This run uses the IHP SG13G2 PDK with a modified .lib file. The gates' delay, capacitance and power values were changed, so the results differ from those of the original IHP SG13G2. The other PDK files (.lef, .gds, wire RC) are unchanged.

### config.mk
export PLATFORM = ihp-sg13g2
export DESIGN_NAME = seq_array_multiplier
export DESIGN_NICKNAME = d
export VERILOG_FILES = /design/src/rtl/seq_array_multiplier.sv
export SDC_FILE = /design/constraint.sdc
export NUM_CORES = 1
export LEC_CHECK = 0
export ABC_AREA = 1
export BUFFER_PORTS_ARGS = -buffer_cell sg13g2_buf_2
export CAP_MARGIN = 20
export CELL_PAD_IN_SITES_DETAIL_PLACEMENT = 1
export CELL_PAD_IN_SITES_GLOBAL_PLACEMENT = 2
export CORE_ASPECT_RATIO = 0.8
export CORE_MARGIN = 22
export CORE_UTILIZATION = 38
export CTS_CLUSTER_DIAMETER = 100
export DETAILED_ROUTE_END_ITERATION = 7
export GPL_ROUTABILITY_DRIVEN = 0
export LIB_FILES = /design/modified/sg13g2_stdcell_typ_1p20V_25C.lib
export PLACE_DENSITY_LB_ADDON = 0.25
export SYNTH_ARGS = -nofsm -noshare
export SYNTH_HDL_FRONTEND = slang
export SYNTH_SLANG_ARGS = --single-unit
### constraint.sdc
create_clock -name clk -period 1.6 [get_ports clk]
set_input_delay 0.32 -clock clk [delete_from_list [all_inputs] [get_ports clk]]
set_output_delay 0.32 -clock clk [all_outputs]
set_load 0.02 [all_outputs]
### src/rtl/seq_array_multiplier.sv
// Sequential shift-add multiplier: one partial-product row per clock, 2*WIDTH-bit exact product.
// Optional two's-complement operands when SEQ_MULT_SIGNED_EN is defined.
module seq_array_multiplier #(
  parameter int WIDTH = 4
) (
  input  logic               clk,
  input  logic               reset,
  input  logic               start,
  input  logic [WIDTH-1:0]   A,
  input  logic [WIDTH-1:0]   B,
  output logic               busy,
  output logic               done,
  output logic [2*WIDTH-1:0] Y
);

  localparam int CNT_W = $clog2(WIDTH + 1);
  localparam int PW    = 2 * WIDTH;

  typedef enum logic [1:0] {
    IDLE = 2'd0,
    RUN  = 2'd1,
    DONE = 2'd2
  } state_t;

  state_t           state_q, state_d;
  logic [PW-1:0]    mcand_q, mcand_d;
  logic [WIDTH-1:0] mplier_q, mplier_d;
  logic [PW-1:0]    acc_q, acc_d;
  logic [CNT_W-1:0] cnt_q, cnt_d;
  logic [PW-1:0]    y_q, y_d;

  logic [WIDTH-1:0] a_mag;
  logic [WIDTH-1:0] b_mag;
  logic [PW-1:0]    sum;
  logic [PW-1:0]    result;
  logic             last_row;
  logic             accept;

`ifdef SEQ_MULT_SIGNED_EN
  logic sign_q, sign_d;

  // Magnitude of the most negative value wraps to itself, which is exact as unsigned.
  assign a_mag  = A[WIDTH-1] ? (~A + 1'b1) : A;
  assign b_mag  = B[WIDTH-1] ? (~B + 1'b1) : B;
  assign result = sign_q ? (~sum + 1'b1) : sum;
`else
  assign a_mag  = A;
  assign b_mag  = B;
  assign result = sum;
`endif

  assign sum      = acc_q + (mplier_q[0] ? mcand_q : '0);
  assign last_row = (cnt_q == CNT_W'(WIDTH - 1));

  always_comb begin
    state_d  = state_q;
    mcand_d  = mcand_q;
    mplier_d = mplier_q;
    acc_d    = acc_q;
    cnt_d    = cnt_q;
    y_d      = y_q;
    accept   = 1'b0;
`ifdef SEQ_MULT_SIGNED_EN
    sign_d   = sign_q;
`endif

    case (state_q)
      IDLE: begin
        accept = start;
      end
      RUN: begin
        acc_d    = sum;
        mcand_d  = mcand_q << 1;
        mplier_d = mplier_q >> 1;
        cnt_d    = cnt_q + 1'b1;
        if (last_row) begin
          y_d     = result;
          state_d = DONE;
        end
      end
      DONE: begin
        accept  = start;
        state_d = IDLE;
      end
      default: begin
        state_d = IDLE;
      end
    endcase

    // A start seen in DONE re-arms immediately, giving one product per WIDTH+1 clocks.
    if (accept) begin
      mcand_d  = {{WIDTH{1'b0}}, a_mag};
      mplier_d = b_mag;
      acc_d    = '0;
      cnt_d    = '0;
      state_d  = RUN;
`ifdef SEQ_MULT_SIGNED_EN
      sign_d   = A[WIDTH-1] ^ B[WIDTH-1];
`endif
    end
  end

  always_ff @(posedge clk) begin
    if (reset) begin
      state_q  <= IDLE;
      mcand_q  <= '0;
      mplier_q <= '0;
      acc_q    <= '0;
      cnt_q    <= '0;
      y_q      <= '0;
`ifdef SEQ_MULT_SIGNED_EN
      sign_q   <= 1'b0;
`endif
    end else begin
      state_q  <= state_d;
      mcand_q  <= mcand_d;
      mplier_q <= mplier_d;
      acc_q    <= acc_d;
      cnt_q    <= cnt_d;
      y_q      <= y_d;
`ifdef SEQ_MULT_SIGNED_EN
      sign_q   <= sign_d;
`endif
    end
  end

  assign busy = (state_q == RUN);
  assign done = (state_q == DONE);
  assign Y    = y_q;

endmodule
### ihp-sg13g2_excerpts/config.mk
# From ihp-sg13g2/config.mk (excerpt)
# A value set with ?= is a default, which the design's own settings replace.
export DONT_USE_CELLS += \
sg13g2_lgcp_1 \
sg13g2_sighold \
sg13g2_slgcp_1 \
sg13g2_dfrbp_2
export MIN_ROUTING_LAYER    ?= Metal2
export MAX_ROUTING_LAYER    ?= Metal5
### ihp-sg13g2_excerpts/tech.lef
# From ihp-sg13g2/lef/sg13g2_tech.lef (excerpt)
LAYER Metal1
  TYPE ROUTING ;
  DIRECTION HORIZONTAL ;
  PITCH 0.42 ;
  WIDTH 0.16 ;
END Metal1
LAYER Metal2
  TYPE ROUTING ;
  DIRECTION VERTICAL ;
  PITCH 0.48 ;
  WIDTH 0.20 ;
END Metal2
LAYER Metal3
  TYPE ROUTING ;
  DIRECTION HORIZONTAL ;
  PITCH 0.42 ;
  WIDTH 0.20 ;
END Metal3
LAYER Metal4
  TYPE ROUTING ;
  DIRECTION VERTICAL ;
  PITCH 0.48 ;
  WIDTH 0.20 ;
END Metal4
LAYER Metal5
  TYPE ROUTING ;
  DIRECTION HORIZONTAL ;
  PITCH 0.42 ;
  WIDTH 0.20 ;
END Metal5
# From ihp-sg13g2/lef/sg13g2_stdcell.lef (excerpt)
SITE CoreSite
  CLASS CORE ;
  SIZE 0.48 BY 3.78 ;
END CoreSite
### ihp-sg13g2_excerpts/setRC.tcl
# From ihp-sg13g2/setRC.tcl (excerpt)
# kohm/um and pF/um, for estimates until the routed wires are extracted.
set_layer_rc -layer Metal2 -resistance 2.53519E-03 -capacitance 1.69121E-04
set_layer_rc -layer Metal3 -resistance 1.54329E-03 -capacitance 1.82832E-04
set_layer_rc -layer Metal4 -resistance 6.31424E-04 -capacitance 1.66454E-04
set_layer_rc -layer Metal5 -resistance 6.84051E-04 -capacitance 8.57431E-05
set_wire_rc -signal -resistance 2.07259E-03 -capacitance 1.73072E-04
set_wire_rc -clock -resistance 2.48603E-03 -capacitance 1.44812E-04
### ihp-sg13g2_excerpts/modified/cells.lib
/* modified .lib (not the original values) */
/* Excerpt of the modified library that the flow read. It holds, for a selection of cell families,
   the type with the most total area after synthesis of run 1. It also covers part of the worst
   setup path after synthesis of run 1. Delay tables are given for some arcs of that path, cut to
   the rows and columns near its slews and loads. Where several tables fit an arc's edges, the
   slowest sets its delay; tables that set no delay on this path are left out. The other tables are
   samples, cut to their first index points. Everything else is left out. */
/* /design/modified/sg13g2_stdcell_typ_1p20V_25C.lib (modified) */
library (sg13g2_stdcell_typ_1p20V_25C) {
  delay_model : table_lookup;
  capacitive_load_unit (1,pf);
  leakage_power_unit : "1pW";
  time_unit : "1ns";
  voltage_unit : "1V";
  nom_voltage : 1.2;
  power_lut_template (POWER_7x7ds1) {
    variable_1 : input_transition_time;
    variable_2 : total_output_net_capacitance;
  }
  lu_table_template (TIMING_DELAY_7x7ds1) {
    variable_1 : input_net_transition;
    variable_2 : total_output_net_capacitance;
  }
  power_lut_template (passive_POWER_7x1ds1) {
    variable_1 : input_transition_time;
  }
  cell (sg13g2_a21oi_1) {
    area : 9.072;
    cell_leakage_power : 97.3055;
    pin (Y) {
      direction : "output";
      function : "!((A1*A2)+B1)";
      max_capacitance : 0.3;
      timing () {
        related_pin : "A1";
        timing_sense : negative_unate;
        timing_type : combinational;
        cell_rise (TIMING_DELAY_7x7ds1) {
          index_1 ("0.0186, 0.0966, 0.174");
          index_2 ("0.001, 0.0234");
          values ( \
            "0.0370591, 0.141175", \
            "0.0573918, 0.166818", \
            "0.0685219, 0.188377" \
          );
        }
      }
      internal_power () {
        related_pin : "B1";
        rise_power (POWER_7x7ds1) {
          index_1 ("0.0186, 0.0966, 0.174");
          index_2 ("0.001, 0.0234");
          values ( \
            "0.00220478, 0.00264468", \
            "0.00214634, 0.00240001", \
            "0.00229774, 0.00232475" \
          );
        }
      }
    }
    pin (A1) {
      direction : "input";
      capacitance : 0.00364684;
    }
    pin (A2) {
      direction : "input";
      capacitance : 0.00368988;
    }
    pin (B1) {
      direction : "input";
      capacitance : 0.00348273;
    }
  }
  cell (sg13g2_and3_1) {
    area : 12.7008;
    cell_leakage_power : 130.529;
    pin (X) {
      direction : "output";
      function : "(A*B*C)";
      max_capacitance : 0.3;
      timing () {
        related_pin : "A";
        timing_sense : positive_unate;
        timing_type : combinational;
        cell_rise (TIMING_DELAY_7x7ds1) {
          index_1 ("0.0186, 0.0966, 0.174");
          index_2 ("0.001, 0.0234, 0.039");
          values ( \
            "0.0647283, 0.119166, 0.150819", \
            "0.087624, 0.142429, 0.17429", \
            "0.104291, 0.160201, 0.192078" \
          );
        }
      }
    }
    pin (A) {
      direction : "input";
      capacitance : 0.00370215;
    }
    pin (B) {
      direction : "input";
      capacitance : 0.00367104;
    }
    pin (C) {
      direction : "input";
      capacitance : 0.00368282;
    }
  }
  cell (sg13g2_buf_1) {
    area : 7.2576;
    cell_leakage_power : 97.079;
    pin (X) {
      direction : "output";
      function : "A";
      max_capacitance : 0.3;
      timing () {
        related_pin : "A";
        timing_sense : positive_unate;
        timing_type : combinational;
        cell_rise (TIMING_DELAY_7x7ds1) {
          index_1 ("0.0186, 0.0966, 0.174");
          index_2 ("0.001, 0.0234");
          values ( \
            "0.0397607, 0.092252", \
            "0.0663794, 0.119382", \
            "0.0830304, 0.136623" \
          );
        }
      }
    }
    pin (A) {
      direction : "input";
      capacitance : 0.00289714;
    }
  }
  cell (sg13g2_dfrbpq_1) {
    area : 48.9888;
    cell_leakage_power : 275.679;
    pin (Q) {
      direction : "output";
      function : "IQ";
      max_capacitance : 0.3;
      timing () {
        related_pin : "CLK";
        timing_sense : non_unate;
        timing_type : rising_edge;
        cell_rise (TIMING_DELAY_7x7ds1) {
          index_1 ("0.0186, 0.0966");
          index_2 ("0.001, 0.0234");
          values ( \
            "0.153186, 0.217125", \
            "0.190005, 0.254508" \
          );
        }
      }
    }
    pin (CLK) {
      direction : "input";
      capacitance : 0.00329592;
      internal_power () {
        rise_power (passive_POWER_7x1ds1) {
          index_1 ("0.0186, 0.0966");
          values ( \
            "0.0108259, 0.0104473" \
          );
        }
      }
    }
    pin (D) {
      direction : "input";
      capacitance : 0.00168935;
    }
    pin (RESET_B) {
      direction : "input";
      capacitance : 0.00605313;
    }
    ff (IQ,IQN) {
      clear : "RESET_B'";
      clocked_on : "CLK";
      next_state : "D";
    }
  }
  cell (sg13g2_inv_1) {
    area : 5.4432;
    cell_leakage_power : 30.8716;
    pin (Y) {
      direction : "output";
      function : "!(A)";
      max_capacitance : 0.3;
      timing () {
        related_pin : "A";
        timing_sense : negative_unate;
        timing_type : combinational;
        cell_rise (TIMING_DELAY_7x7ds1) {
          index_1 ("0.0186, 0.0966, 0.174");
          index_2 ("0.001, 0.0234, 0.039");
          values ( \
            "0.0242663, 0.100178, 0.151202", \
            "0.0470034, 0.150307, 0.203364", \
            "0.058362, 0.190015, 0.24926" \
          );
        }
      }
    }
    pin (A) {
      direction : "input";
      capacitance : 0.00392841;
    }
  }
  cell (sg13g2_nand2_1) {
    area : 7.2576;
    cell_leakage_power : 36.5605;
    pin (Y) {
      direction : "output";
      function : "!(A*B)";
      max_capacitance : 0.3;
      timing () {
        related_pin : "A";
        timing_sense : negative_unate;
        timing_type : combinational;
        cell_rise (TIMING_DELAY_7x7ds1) {
          index_1 ("0.0186, 0.0966");
          index_2 ("0.001, 0.0234, 0.039");
          values ( \
            "0.0215821, 0.0825173, 0.123591", \
            "0.0415203, 0.123037, 0.165576" \
          );
        }
        cell_fall (TIMING_DELAY_7x7ds1) {
          index_1 ("0.0186, 0.0966");
          index_2 ("0.001, 0.0234");
          values ( \
            "0.0286418, 0.117935", \
            "0.0502846, 0.157319" \
          );
        }
      }
    }
    pin (A) {
      direction : "input";
      capacitance : 0.00279935;
    }
    pin (B) {
      direction : "input";
      capacitance : 0.00288878;
    }
  }
  cell (sg13g2_nor2_1) {
    area : 7.2576;
    cell_leakage_power : 66.3388;
    pin (Y) {
      direction : "output";
      function : "!(A+B)";
      max_capacitance : 0.3;
      timing () {
        related_pin : "A";
        timing_sense : negative_unate;
        timing_type : combinational;
        cell_rise (TIMING_DELAY_7x7ds1) {
          index_1 ("0.0186, 0.0966, 0.174");
          index_2 ("0.001, 0.0234");
          values ( \
            "0.0364947, 0.150438", \
            "0.0570812, 0.177515", \
            "0.0682672, 0.201141" \
          );
        }
      }
    }
    pin (A) {
      direction : "input";
      capacitance : 0.00428736;
    }
    pin (B) {
      direction : "input";
      capacitance : 0.00411587;
    }
  }
  cell (sg13g2_o21ai_1) {
    area : 9.072;
    cell_leakage_power : 62.0536;
    pin (Y) {
      direction : "output";
      function : "!((A1+A2)*B1)";
      max_capacitance : 0.3;
      timing () {
        related_pin : "A1";
        timing_sense : negative_unate;
        timing_type : combinational;
        cell_rise (TIMING_DELAY_7x7ds1) {
          index_1 ("0.0186, 0.0966, 0.174");
          index_2 ("0.001, 0.0234");
          values ( \
            "0.0748625, 0.250462", \
            "0.10679, 0.286756", \
            "0.12755, 0.317817" \
          );
        }
      }
      internal_power () {
        related_pin : "B1";
        rise_power (POWER_7x7ds1) {
          index_1 ("0.0186, 0.0966");
          index_2 ("0.001, 0.0234");
          values ( \
            "0.001519, 0.00197964", \
            "0.00138144, 0.00176794" \
          );
        }
      }
    }
    pin (A1) {
      direction : "input";
      capacitance : 0.00367499;
    }
    pin (A2) {
      direction : "input";
      capacitance : 0.00364125;
    }
    pin (B1) {
      direction : "input";
      capacitance : 0.0034985;
    }
  }
  cell (sg13g2_tiehi) {
    area : 7.2576;
    cell_leakage_power : 34.8397;
    pin (L_HI) {
      direction : "output";
      function : "1";
    }
  }
  cell (sg13g2_xnor2_1) {
    area : 14.5152;
    cell_leakage_power : 136.337;
    pin (Y) {
      direction : "output";
      function : "!(A^B)";
      max_capacitance : 0.3;
      timing () {
        related_pin : "B";
        timing_sense : positive_unate;
        timing_type : combinational;
        when : "A";
        cell_fall (TIMING_DELAY_7x7ds1) {
          index_1 ("0.0186, 0.0966");
          index_2 ("0.001, 0.0234");
          values ( \
            "0.0877667, 0.199092", \
            "0.126829, 0.241098" \
          );
        }
      }
    }
    pin (A) {
      direction : "input";
      capacitance : 0.00674615;
    }
    pin (B) {
      direction : "input";
      capacitance : 0.00610597;
    }
  }
}
(results with the modified .lib)
Cells and area after synthesis of run 1, for the excerpt's cell types
{ "synth_cell_usage": {"columns": ["cell", "n", "area_um2"], "rows": [
  ["dfrbpq_1", 33, 1616.6],
  ["a21oi_1", 29, 263.1],
  ["o21ai_1", 25, 226.8],
  ["inv_1", 22, 119.8],
  ["nand2_1", 14, 101.6],
  ["xnor2_1", 7, 101.6],
  ["nor2_1", 8, 58.1],
  ["buf_1", 4, 29.0],
  ["and3_1", 1, 12.7],
  ["tiehi", 1, 7.3],
  ["other types (14)", 44, 464.4],
  ["all cells", 188, 3000.9]
]} }

Worst setup path after synthesis of run 1, arc by arc
Ideal clock, no wire load.
{ "synth_launch": {"path_type": "register to register", "launch_clock_arrival_ns": 0.0000} }
{ "synth_arcs": {"columns": ["cell", "pins", "edges", "in_slew_ns", "load_pF", "arc_delay_ns"], "rows": [
  ["dfrbpq_1", "CLK to Q", "rise to rise", 0.0000, 0.0152, 0.1848],
  ["nand2_1", "B to Y", "rise to fall", 0.0702, 0.0101, 0.0878],
  ["xnor2_1", "B to Y", "fall to fall", 0.0689, 0.0088, 0.1526],
  ["nand2_1", "B to Y", "fall to rise", 0.0909, 0.0055, 0.0631],
  ["nand2_2", "A to Y", "rise to fall", 0.0470, 0.0088, 0.0512],
  ["nand2_1", "A to Y", "fall to rise", 0.0413, 0.0055, 0.0409],
  ["nand2_2", "A to Y", "rise to fall", 0.0375, 0.0114, 0.0540],
  ["nand2_2", "A to Y", "fall to rise", 0.0467, 0.0055, 0.0328],
  ["nand2_2", "A to Y", "rise to fall", 0.0282, 0.0114, 0.0511],
  ["nand2_2", "A to Y", "fall to rise", 0.0467, 0.0055, 0.0328],
  ["nand2_2", "A to Y", "rise to fall", 0.0282, 0.0114, 0.0511],
  ["nand2_2", "A to Y", "fall to rise", 0.0467, 0.0057, 0.0330],
  ["nand2_1", "A to Y", "rise to fall", 0.0285, 0.0028, 0.0386],
  ["nand2_1", "A to Y", "fall to rise", 0.0310, 0.0028, 0.0300],
  ["nand2_1", "A to Y", "rise to fall", 0.0273, 0.0074, 0.0570],
  ["a21oi_1", "A1 to Y", "fall to rise", 0.0526, 0.0017, 0.0491]
]} }
{ "synth_capture": {"t_arrival_ns": 1.0100, "required_time_ns": 1.4798, "slack_ns": 0.4698} }

(results with the modified .lib)
==> impl_metrics.toml, run 1 <==
[status]
outcome = "complete, no violations"

[yosys]
synth_ff_type = "dfrbpq_1"
synth.top_cells.by_count = "dfrbpq_1 (33), a21oi_1 (29), o21ai_1 (25)"
postSynthCellCount = 188
synth_most_common_cell = "dfrbpq_1"
syn_area_um2 = 3001
synth_top_area_share_pct = 53.87
seq_area_frac_synth_pct = 53.87
synth_area_per_cell_um2 = 15.96
synth.top_cells.by_area = "dfrbpq_1 (54%), a21oi_1 (8.8%), o21ai_1 (7.6%)"
ys_warn_count = 1
ys_ff_latch = 33
yosysTopAreaCell = "dfrbpq_1"
synth.distinct_cells = 24

[clock_tree]
htreeDepth = 3
path_clk_slew_ns = 0.03
numCtsBuffers = 9
cts_root_buffer = "buf_4"
clk_path_buf_depth = 2
postCtsHoldBufs = 0
clkLatencyLatePin_ns = 0.18
cts_tree = "done"
clock_sinks = 33
post_cts_resized = 0
postCtsSetupRepairBufs = 0

[global_routing]
antenna_found_initial = 0
grt_max_degree = 9
grt_pass1_wl_mm = 8.625
gr-total-overflow = 0
track_usage_pct = 4.572
grt_pass1_vias = 1410

[finish]
num_antenna_cells = 0
fill_cells = 545
seqCellArea_um2 = 1617
areaGrowthSynthToFinish_pct = 21.46
multi_input_comb_area_um2 = 1185
layout.nets = 267
drive_gt1_share_pct = 21.07
utilization_pct = 48.76
final_cell_count_no_fill = 261

[die]
nWellTaps = 0
core_area_um2 = 7475
die_w_um = 143.4
rows = 20
dieArea_um2 = 17700
fp.dieH_um = 123.5
boundaryPins = 21
initial_core_util_pct = 40.15

[setup_path]
path_max_fanout = 7
slowest_delay_ns = 0.24
cp-end-kind = "register"
required_ns = 1.66
crit_type = "register to register"
cp_cell_sequence = "nand2_1 -> xnor2_1 -> nand2_1 -> nand2_2 -> nand2_1 -> nand2_2 -> nand2_2 -> nand2_2 -> nand2_2 -> nand2_2 -> xnor2_1 -> a21oi_1"
crit_slowest_cell = "dfrbpq_1"
critPathMostFrequentCell = "nand2_2"
startpoint_type = "register"
arrival_ns = 1.38

[flow_run]
drv_cap = 0

[detailed_routing]
wl_mm = 5.260
vias_per_cell = 5.008
drc = 0
drt-pass1-iter-count = 4
wire_per_inst_um = 20.15
drt_iter0_drc = 42
final_antenna_net_count = 0
vias = 1307

[placement]
place_hpwl_mm = 4.162
dp_slack_ns = 0.2621
io_buffers = 20
dp.cells = 245

[sta]
fmax_ghz = 0.7584
rsz0062_at_grt = "no"
slew_headroom_pct = 88.10
min_period_ns = 1.318
fin_tns_setup_ns = 0
fin_skew_ns = 0.002249
setup_viol = 0
hold-worst-slack_ns = 0.2736
worst_pin_slew_ns = 0.2985
maxSlewViolCount = 0
post-route-period-util_pct = 82.41
drv_fanout = 0
fin_ws_ns = 0.2815
hold_viol_final = 0

[power]
power.density_nw_per_um2 = 485.0
power_leakage_nw = 138.1
comb_power_share_pct = 7.6
clock_power_share_pct = 26.9
switching_share_pct = 19.60
p_switching_mw = 0.3465
internal-power_mw = 1.421
seq_power_share_pct = 65.6
ir_drop_uv = 4456

[worst_hold_path]
hp-class = "input pin to register"
[worst max-delay path, delay by kind of cell (launching register included)]
kind / cells / cell delay, ns
flops: 1 / 0.24
simple gates: 9 / 0.56
compound gates: 1 / 0.08
xor+xnor: 2 / 0.34
[sequential cells by signal, indices dropped and copies added (netlist names)]
signal	count
state_q	2
Y	8
mcand_q	8
acc_q	8
cnt_q	3
mplier_q	4
[layout make-up]
cell class                 instances  area share (%)
sequential                        33           44.35
multi-input combinational        123           32.50
timing repair buffer              31           7.267
tie                               33           6.570
clock buffer                      16           5.326
inverter                          25           3.982
[logic make-up after synthesis]
| kind of cell | after synthesis | share of synthesized area [%] |
|---|---|---|
| simple gates | 53 | 15.66 |
| xor+xnor | 9 | 4.353 |
| compound gates | 61 | 19.47 |
| flops | 33 | 53.87 |
| other cells | 1 | 0.2418 |
| buf+inv | 31 | 6.409 |
[layout by cell type (no fill, tap or decap)]
| cell | Yosys | routed |
|---|---|---|
| dfrbpq_1 | 33 | 33 |
| a21oi_1 | 29 | 29 |
| nor2_1 | 8 | 8 |
| inv_2 | 2 | 2 |
| xnor2_1 | 7 | 7 |
| nor3_1 | 2 | 2 |
| nor2b_1 | 6 | 6 |
| tiehi | 1 | 33 |
| a21oi_2 | 1 | 1 |
| nor2_2 | 3 | 3 |
| xor2_1 | 2 | 2 |
| and3_1 | 1 | 1 |
| nor2b_2 | 1 | 1 |
| a221oi_1 | 4 | 4 |
| o21ai_1 | 25 | 25 |
| nand2_2 | 9 | 9 |
| nand2b_1 | 3 | 3 |
| nand3_1 | 6 | 6 |
| buf_1 | 4 | 9 |
| a22oi_1 | 2 | 2 |
| inv_4 | 1 | 1 |
| buf_4 | 0 | 9 |
| inv_1 | 22 | 22 |
| nand2_1 | 14 | 14 |
| buf_2 | 2 | 29 |
[power groups by stage]
| stage | combinational (mW) | sequential, mW | clock, mW |
|---|---|---|---|
| 2_1_floorplan | 0.0990 | 1.16 | 0 |
| 3_3_place_gp | 0.132 | 1.17 | 0 |
| 3_5_place_dp | 0.134 | 1.17 | 0 |
| 4_1_cts | 0.134 | 1.16 | 0.490 |
| 5_1_grt | 0.154 | 1.16 | 0.523 |
| 6_report | 0.134 | 1.16 | 0.475 |
[metal layers]
| layer | wire length, µm | track usage, % | up-vias |
|---|---|---|---|
| Metal1 | - | - | 757 |
| Metal2 | 3186 | 12.20 | 544 |
| Metal3 | 2059 | 6.668 | 6 |
| Metal4 | 13 | 0 | 0 |
| Metal5 | 0 | 0 | - |
[per-stage QoR]
step	power, mW	cell area, µm²
after floorplan	1.263	3233
after global placement	1.301	3451
after detailed placement	1.304	3451
after CTS	1.784	3645
after global routing	1.839	3645
final	1.768	3645
[path summary, 6_finish.rpt]
kind / start / to / slack [ns] / cells past startpoint
setup / recovery: mplier_q[0] / acc_q[6] / 0.28 / 12
hold / removal: reset / mplier_q[2] / 0.27 / 2
setup reg to reg: mplier_q[0] / acc_q[6] / 0.28 / 12
hold reg to reg: mcand_q[7] / mcand_q[7] / 0.29 / 2
(Power assumes the default switching activity.)
==> run 2, diff against run 1 <==
--- a/config.mk
+++ b/config.mk
@@ -12,7 +12,7 @@
 export CELL_PAD_IN_SITES_GLOBAL_PLACEMENT = 2
 export CORE_ASPECT_RATIO = 0.8
 export CORE_MARGIN = 22
-export CORE_UTILIZATION = 38
+export CORE_UTILIZATION = 34
 export CTS_CLUSTER_DIAMETER = 100
 export DETAILED_ROUTE_END_ITERATION = 7
 export GPL_ROUTABILITY_DRIVEN = 0
==> constraint.sdc (replaced) <==
create_clock -name clk -period 1.07 [get_ports clk]
set_input_delay 0.214 -clock clk [delete_from_list [all_inputs] [get_ports clk]]
set_output_delay 0.214 -clock clk [all_outputs]
set_load 0.02 [all_outputs]
(results with the modified .lib)
==> impl_metrics.toml, run 2 (synthesized netlist as in run 1, its figures left out) <==
[status]
outcome = "complete, but fails checks"
violations = "setup timing"

[clock_tree]
clk_path_buf_depth = 2
numCtsBuffers = 9
clock_sinks = 33
postCtsHoldBufs = 0
clkLatencyLatePin_ns = 0.19
path_clk_slew_ns = 0.04
htreeDepth = 3
cts_tree = "done"
cts_root_buffer = "buf_4"

[setup_path]
cp-end-kind = "register"
arrival_ns = 1.20
path_max_fanout = 5
crit_type = "register to register"
startpoint_type = "register"
required_ns = 1.14

[global_routing]
gr-total-overflow = 0
antenna_found_initial = 0
grt_pass1_vias = 1644
grt_pass1_wl_mm = 9.792
track_usage_pct = 4.851
grt_max_degree = 9

[flow_run]
drv_cap = 0

[die]
boundaryPins = 21
fp.dieH_um = 128.0
nWellTaps = 0
initial_core_util_pct = 34.49
dieArea_um2 = 19080
core_area_um2 = 8702
die_w_um = 149.0
rows = 22

[finish]
drive_gt1_share_pct = 26.07
layout.nets = 309
final_area_um2 = 4084
utilization_pct = 46.93
num_antenna_cells = 0
final_cell_mix = "buf_1 (44), tiehi (33), buf_2 (30), dfrbpq_1 (29), a21oi_1 (28)"
areaGrowthSynthToFinish_pct = 36.09
final_common_cell = "buf_1"

[worst_hold_path]
hp-class = "input pin to register"

[sta]
slew_headroom_pct = 92.68
drv_fanout = 0
fmax_ghz = 0.8860
rsz0062_at_grt = "yes"
fin_tns_setup_ns = -0.2837
maxSlewViolCount = 0
hold_viol_final = 0
worst_pin_slew_ns = 0.1836
fin_ws_ns = -0.05862
min_period_ns = 1.129
fin_skew_ns = 0.007407
setup_viol = 6
post-route-period-util_pct = 105.5

[placement]
dp_slack_ns = -0.07002
place_area_um2 = 3716
place_hpwl_mm = 4.303
io_buffers = 20

[detailed_routing]
wl_metal4_um = 25
drt-pass1-iter-count = 4
vias_per_cell = 4.832
wl_metal3_mm = 2.659
final_antenna_net_count = 0
wire_per_inst_um = 19.79
vias = 1464
drc = 0
drt_iter0_drc = 41
wl_mm = 5.995
metal2Wirelength_mm = 3.310
top_layer_used = "Metal4"

[power]
power.density_nw_per_um2 = 664.4
ir_drop_uv = 6028
power_leakage_nw = 171.9
p_total_mw = 2.714
-- run 2: cell types whose count changed in the layout (fill, tap and decap cells not counted), sizes merged --
cell | before | now
buf | 47 | 89
-- run 2: power by group --
group	internal (mW)	switching, mW
Combinational	0.0879	0.156
Sequential	1.71	0.0276
Clock	0.360	0.375
-- run 2: final cells by class --
cell class              instances  area, µm²
inverters                      25      148.8
multi-input cells             123       1227
clock buffers                  16      194.1
flip-flops and latches         33       1624
fillers                       640       4618
tie cells                      33      239.5
repair buffers                 73      651.4
-- run 2: routing by layer --
layer	up-vias	GRT usage (%)
Metal1	843	-
Metal2	615	12.48
Metal3	6	7.569
Metal4	0	0
Metal5	-	0
-- run 2: final timing paths --
kind / startpoint / endpoint / slack (ns) / cells past startpoint
min reg2reg: mplier_q[2] / mplier_q[2] / 0.29 / 2
max reg2reg: mplier_q[0] / Y[7] / -0.06 / 15
max: mplier_q[0] / Y[7] / -0.06 / 15
min: reset / mplier_q[2] / 0.17 / 2
-- run 2: stage by stage --
step	std cells	hold slack, ns
detailed placement	273	0.2816
floorplan	220	0.2624
global placement	273	0.2816
global route	303	0.1628
finish	303	0.1692
CTS	310	0.1633
-- run 2: critical path, cell delays in order, from the launching register on --
cell,delay (ns)
dfrbpq_2,0.21
nand2_2,0.06
xnor2_1,0.16
nand2_2,0.05
nand2_2,0.05
nand2_2,0.03
nand2_2,0.05
nand2_2,0.03
nand2_2,0.05
nand2_2,0.03
nand2_2,0.06
nand2_2,0.04
nand2_2,0.04
nand2_2,0.03
nand2_2,0.06
a21oi_1,0.05
-- run 2: what timing repair did --
action                     in CTS  in global routing
pin swaps                      11                 12
setup buffers                  23                  6
resized for setup               7                  8
setup endpoints to repair       8                 15
==> run 3, diff against run 2 <==
==> constraint.sdc (replaced) <==
create_clock -name clk -period 0.9 [get_ports clk]
set_input_delay 0.18 -clock clk [delete_from_list [all_inputs] [get_ports clk]]
set_output_delay 0.18 -clock clk [all_outputs]
set_load 0.02 [all_outputs]
(results with the modified .lib)
==> impl_metrics.toml, run 3 (synthesized netlist as in run 1, its figures left out) <==
[finish]
final_common_cell = "buf_1"
seqCellArea_um2 = 1622
num_antenna_cells = 0
multi_input_comb_area_um2 = 1261
areaGrowthSynthToFinish_pct = 48.79
drive_gt1_share_pct = 31.71
layout.nets = 334
utilization_pct = 51.31
fill_cells = 629
final_cell_mix = "buf_1 (53), buf_2 (44), tiehi (33), dfrbpq_1 (30), a21oi_1 (27)"

[global_routing]
antenna_found_initial = 0
grt_pass1_wl_mm = 9.748
gr-total-overflow = 0
grt_max_degree = 9
grt_pass1_vias = 1640
track_usage_pct = 4.749

[setup_path]
path_max_fanout = 4
critPathMostFrequentCell = "nand2_2"
crit_type = "register to register"
required_ns = 0.97
cp-end-kind = "register"
crit_slowest_cell = "dfrbpq_2"
cp_cell_sequence = "nand2_2 -> xnor2_1 -> nand2_2 -> nand2_2 -> nand2_2 -> nand2_2 -> nand2_2 -> nand2_2 -> nand2_2 -> nand2_2 -> xnor2_1 -> a21oi_1"
startpoint_type = "register"
arrival_ns = 1.19
slowest_delay_ns = 0.21

[sta]
worst_pin_slew_ns = 0.1575
slew_headroom_pct = 93.72
fmax_ghz = 0.8916
fin_ws_ns = -0.2216
hold_viol_final = 0
post-route-period-util_pct = 124.6
min_period_ns = 1.122
fin_skew_ns = 0.002234
drv_fanout = 0
rsz0062_at_grt = "yes"
setup_viol = 33
maxSlewViolCount = 0

[clock_tree]
numCtsBuffers = 9
clkLatencyLatePin_ns = 0.19
cts_tree = "done"
path_clk_slew_ns = 0.03
clock_sinks = 33
clk_path_buf_depth = 2
htreeDepth = 3
cts_root_buffer = "buf_4"

[flow_run]
drv_cap = 0

[power]
power_leakage_nw = 161.4
power.density_nw_per_um2 = 736.5
ir_drop_uv = 4456
p_total_mw = 3.288

[status]
outcome = "complete, but fails checks"
violations = "setup timing"

[die]
initial_core_util_pct = 34.49
boundaryPins = 21
core_area_um2 = 8702
nWellTaps = 0
fp.dieH_um = 128.0
die_w_um = 149.0
dieArea_um2 = 19080
rows = 22

[detailed_routing]
drc = 0
wl_metal3_mm = 2.341
final_antenna_net_count = 0
wl_mm = 6.237
drt_iter0_drc = 30
metal2Wirelength_mm = 3.837
wire_per_inst_um = 19.02
drt-pass1-iter-count = 4
vias = 1541
wl_metal4_um = 58
vias_per_cell = 4.698

[placement]
place_hpwl_mm = 4.393
io_buffers = 20
dp_slack_ns = -0.2275

[worst_hold_path]
hp-class = "input pin to register"
==> run 3: cell types whose count changed in the layout (fill, tap and decap cells not counted), moves of 2 or more <==
cell and change:
buf_2 +14, inv_2 -2, inv_1 -2, nand2_2 +4
buf_16 +3, inv_4 +3, buf_1 +9, buf_4 -2
nor2_1 -3, nor2_2 +3, nand2_1 -4
==> run 3: what timing repair did <==
item | CTS | global route
endpoints found under the setup margin | 31 | 29
setup buffers | 22 | 18
hold buffers | 0 | 0
pin swaps | 10 | 13
gates resized for setup | 18 | 26
==> run 3: power by group <==
part	switching (mW)	internal (mW)
logic	0.219	0.155
clock network	0.425	0.428
registers	0.0322	2.03
total	0.677	2.61
==> run 3: per-layer routing <==
layer   share of wire (%)  global-route usage (%)  up-vias
Metal1                  -                       -      897
Metal2                 62                   12.75      638
Metal3                 38                   7.010        6
Metal4               0.93                       0        0
Metal5                  0                       0        -
==> run 3: cell type report <==
| cell class | count | area share [%] |
|---|---|---|
| flip-flops and latches | 33 | 36.33 |
| multi-input cells | 123 | 28.24 |
| repair buffers | 98 | 21.82 |
| tie cells | 33 | 5.364 |
| clock buffers | 16 | 4.348 |
| inverters | 25 | 3.901 |
==> run 3: critical path: cells and delay by family, from the launching register on <==
kind	cells	cell delay, ns
compound gates	1	0.07
xor+xnor	2	0.30
flops	1	0.21
simple gates	9	0.43
==> run 3: path summary, 6_finish.rpt <==
kind,startpoint,end,slack (ns),cells past startpoint
max reg2reg,mplier_q[0],acc_q[6],-0.22,12
min reg2reg,mplier_q[2],mplier_q[2],0.29,2
max,mplier_q[0],acc_q[6],-0.22,12
min,reset,mcand_q[1],0.14,2
==> run 3: per-stage QoR <==
stage / area [µm²] / setup TNS (ns) / hold slack, ns / instances
floorplan: 3291 / -1.814 / 0.2284 / 220
global placement: 3827 / -1.613 / 0.2810 / 287
detailed placement: 3827 / -2.082 / 0.2868 / 287
CTS: 4235 / -2.222 / 0.1289 / 321
global route: 4465 / -5.291 / 0.1299 / 328
finish: 4465 / -2.909 / 0.1375 / 328
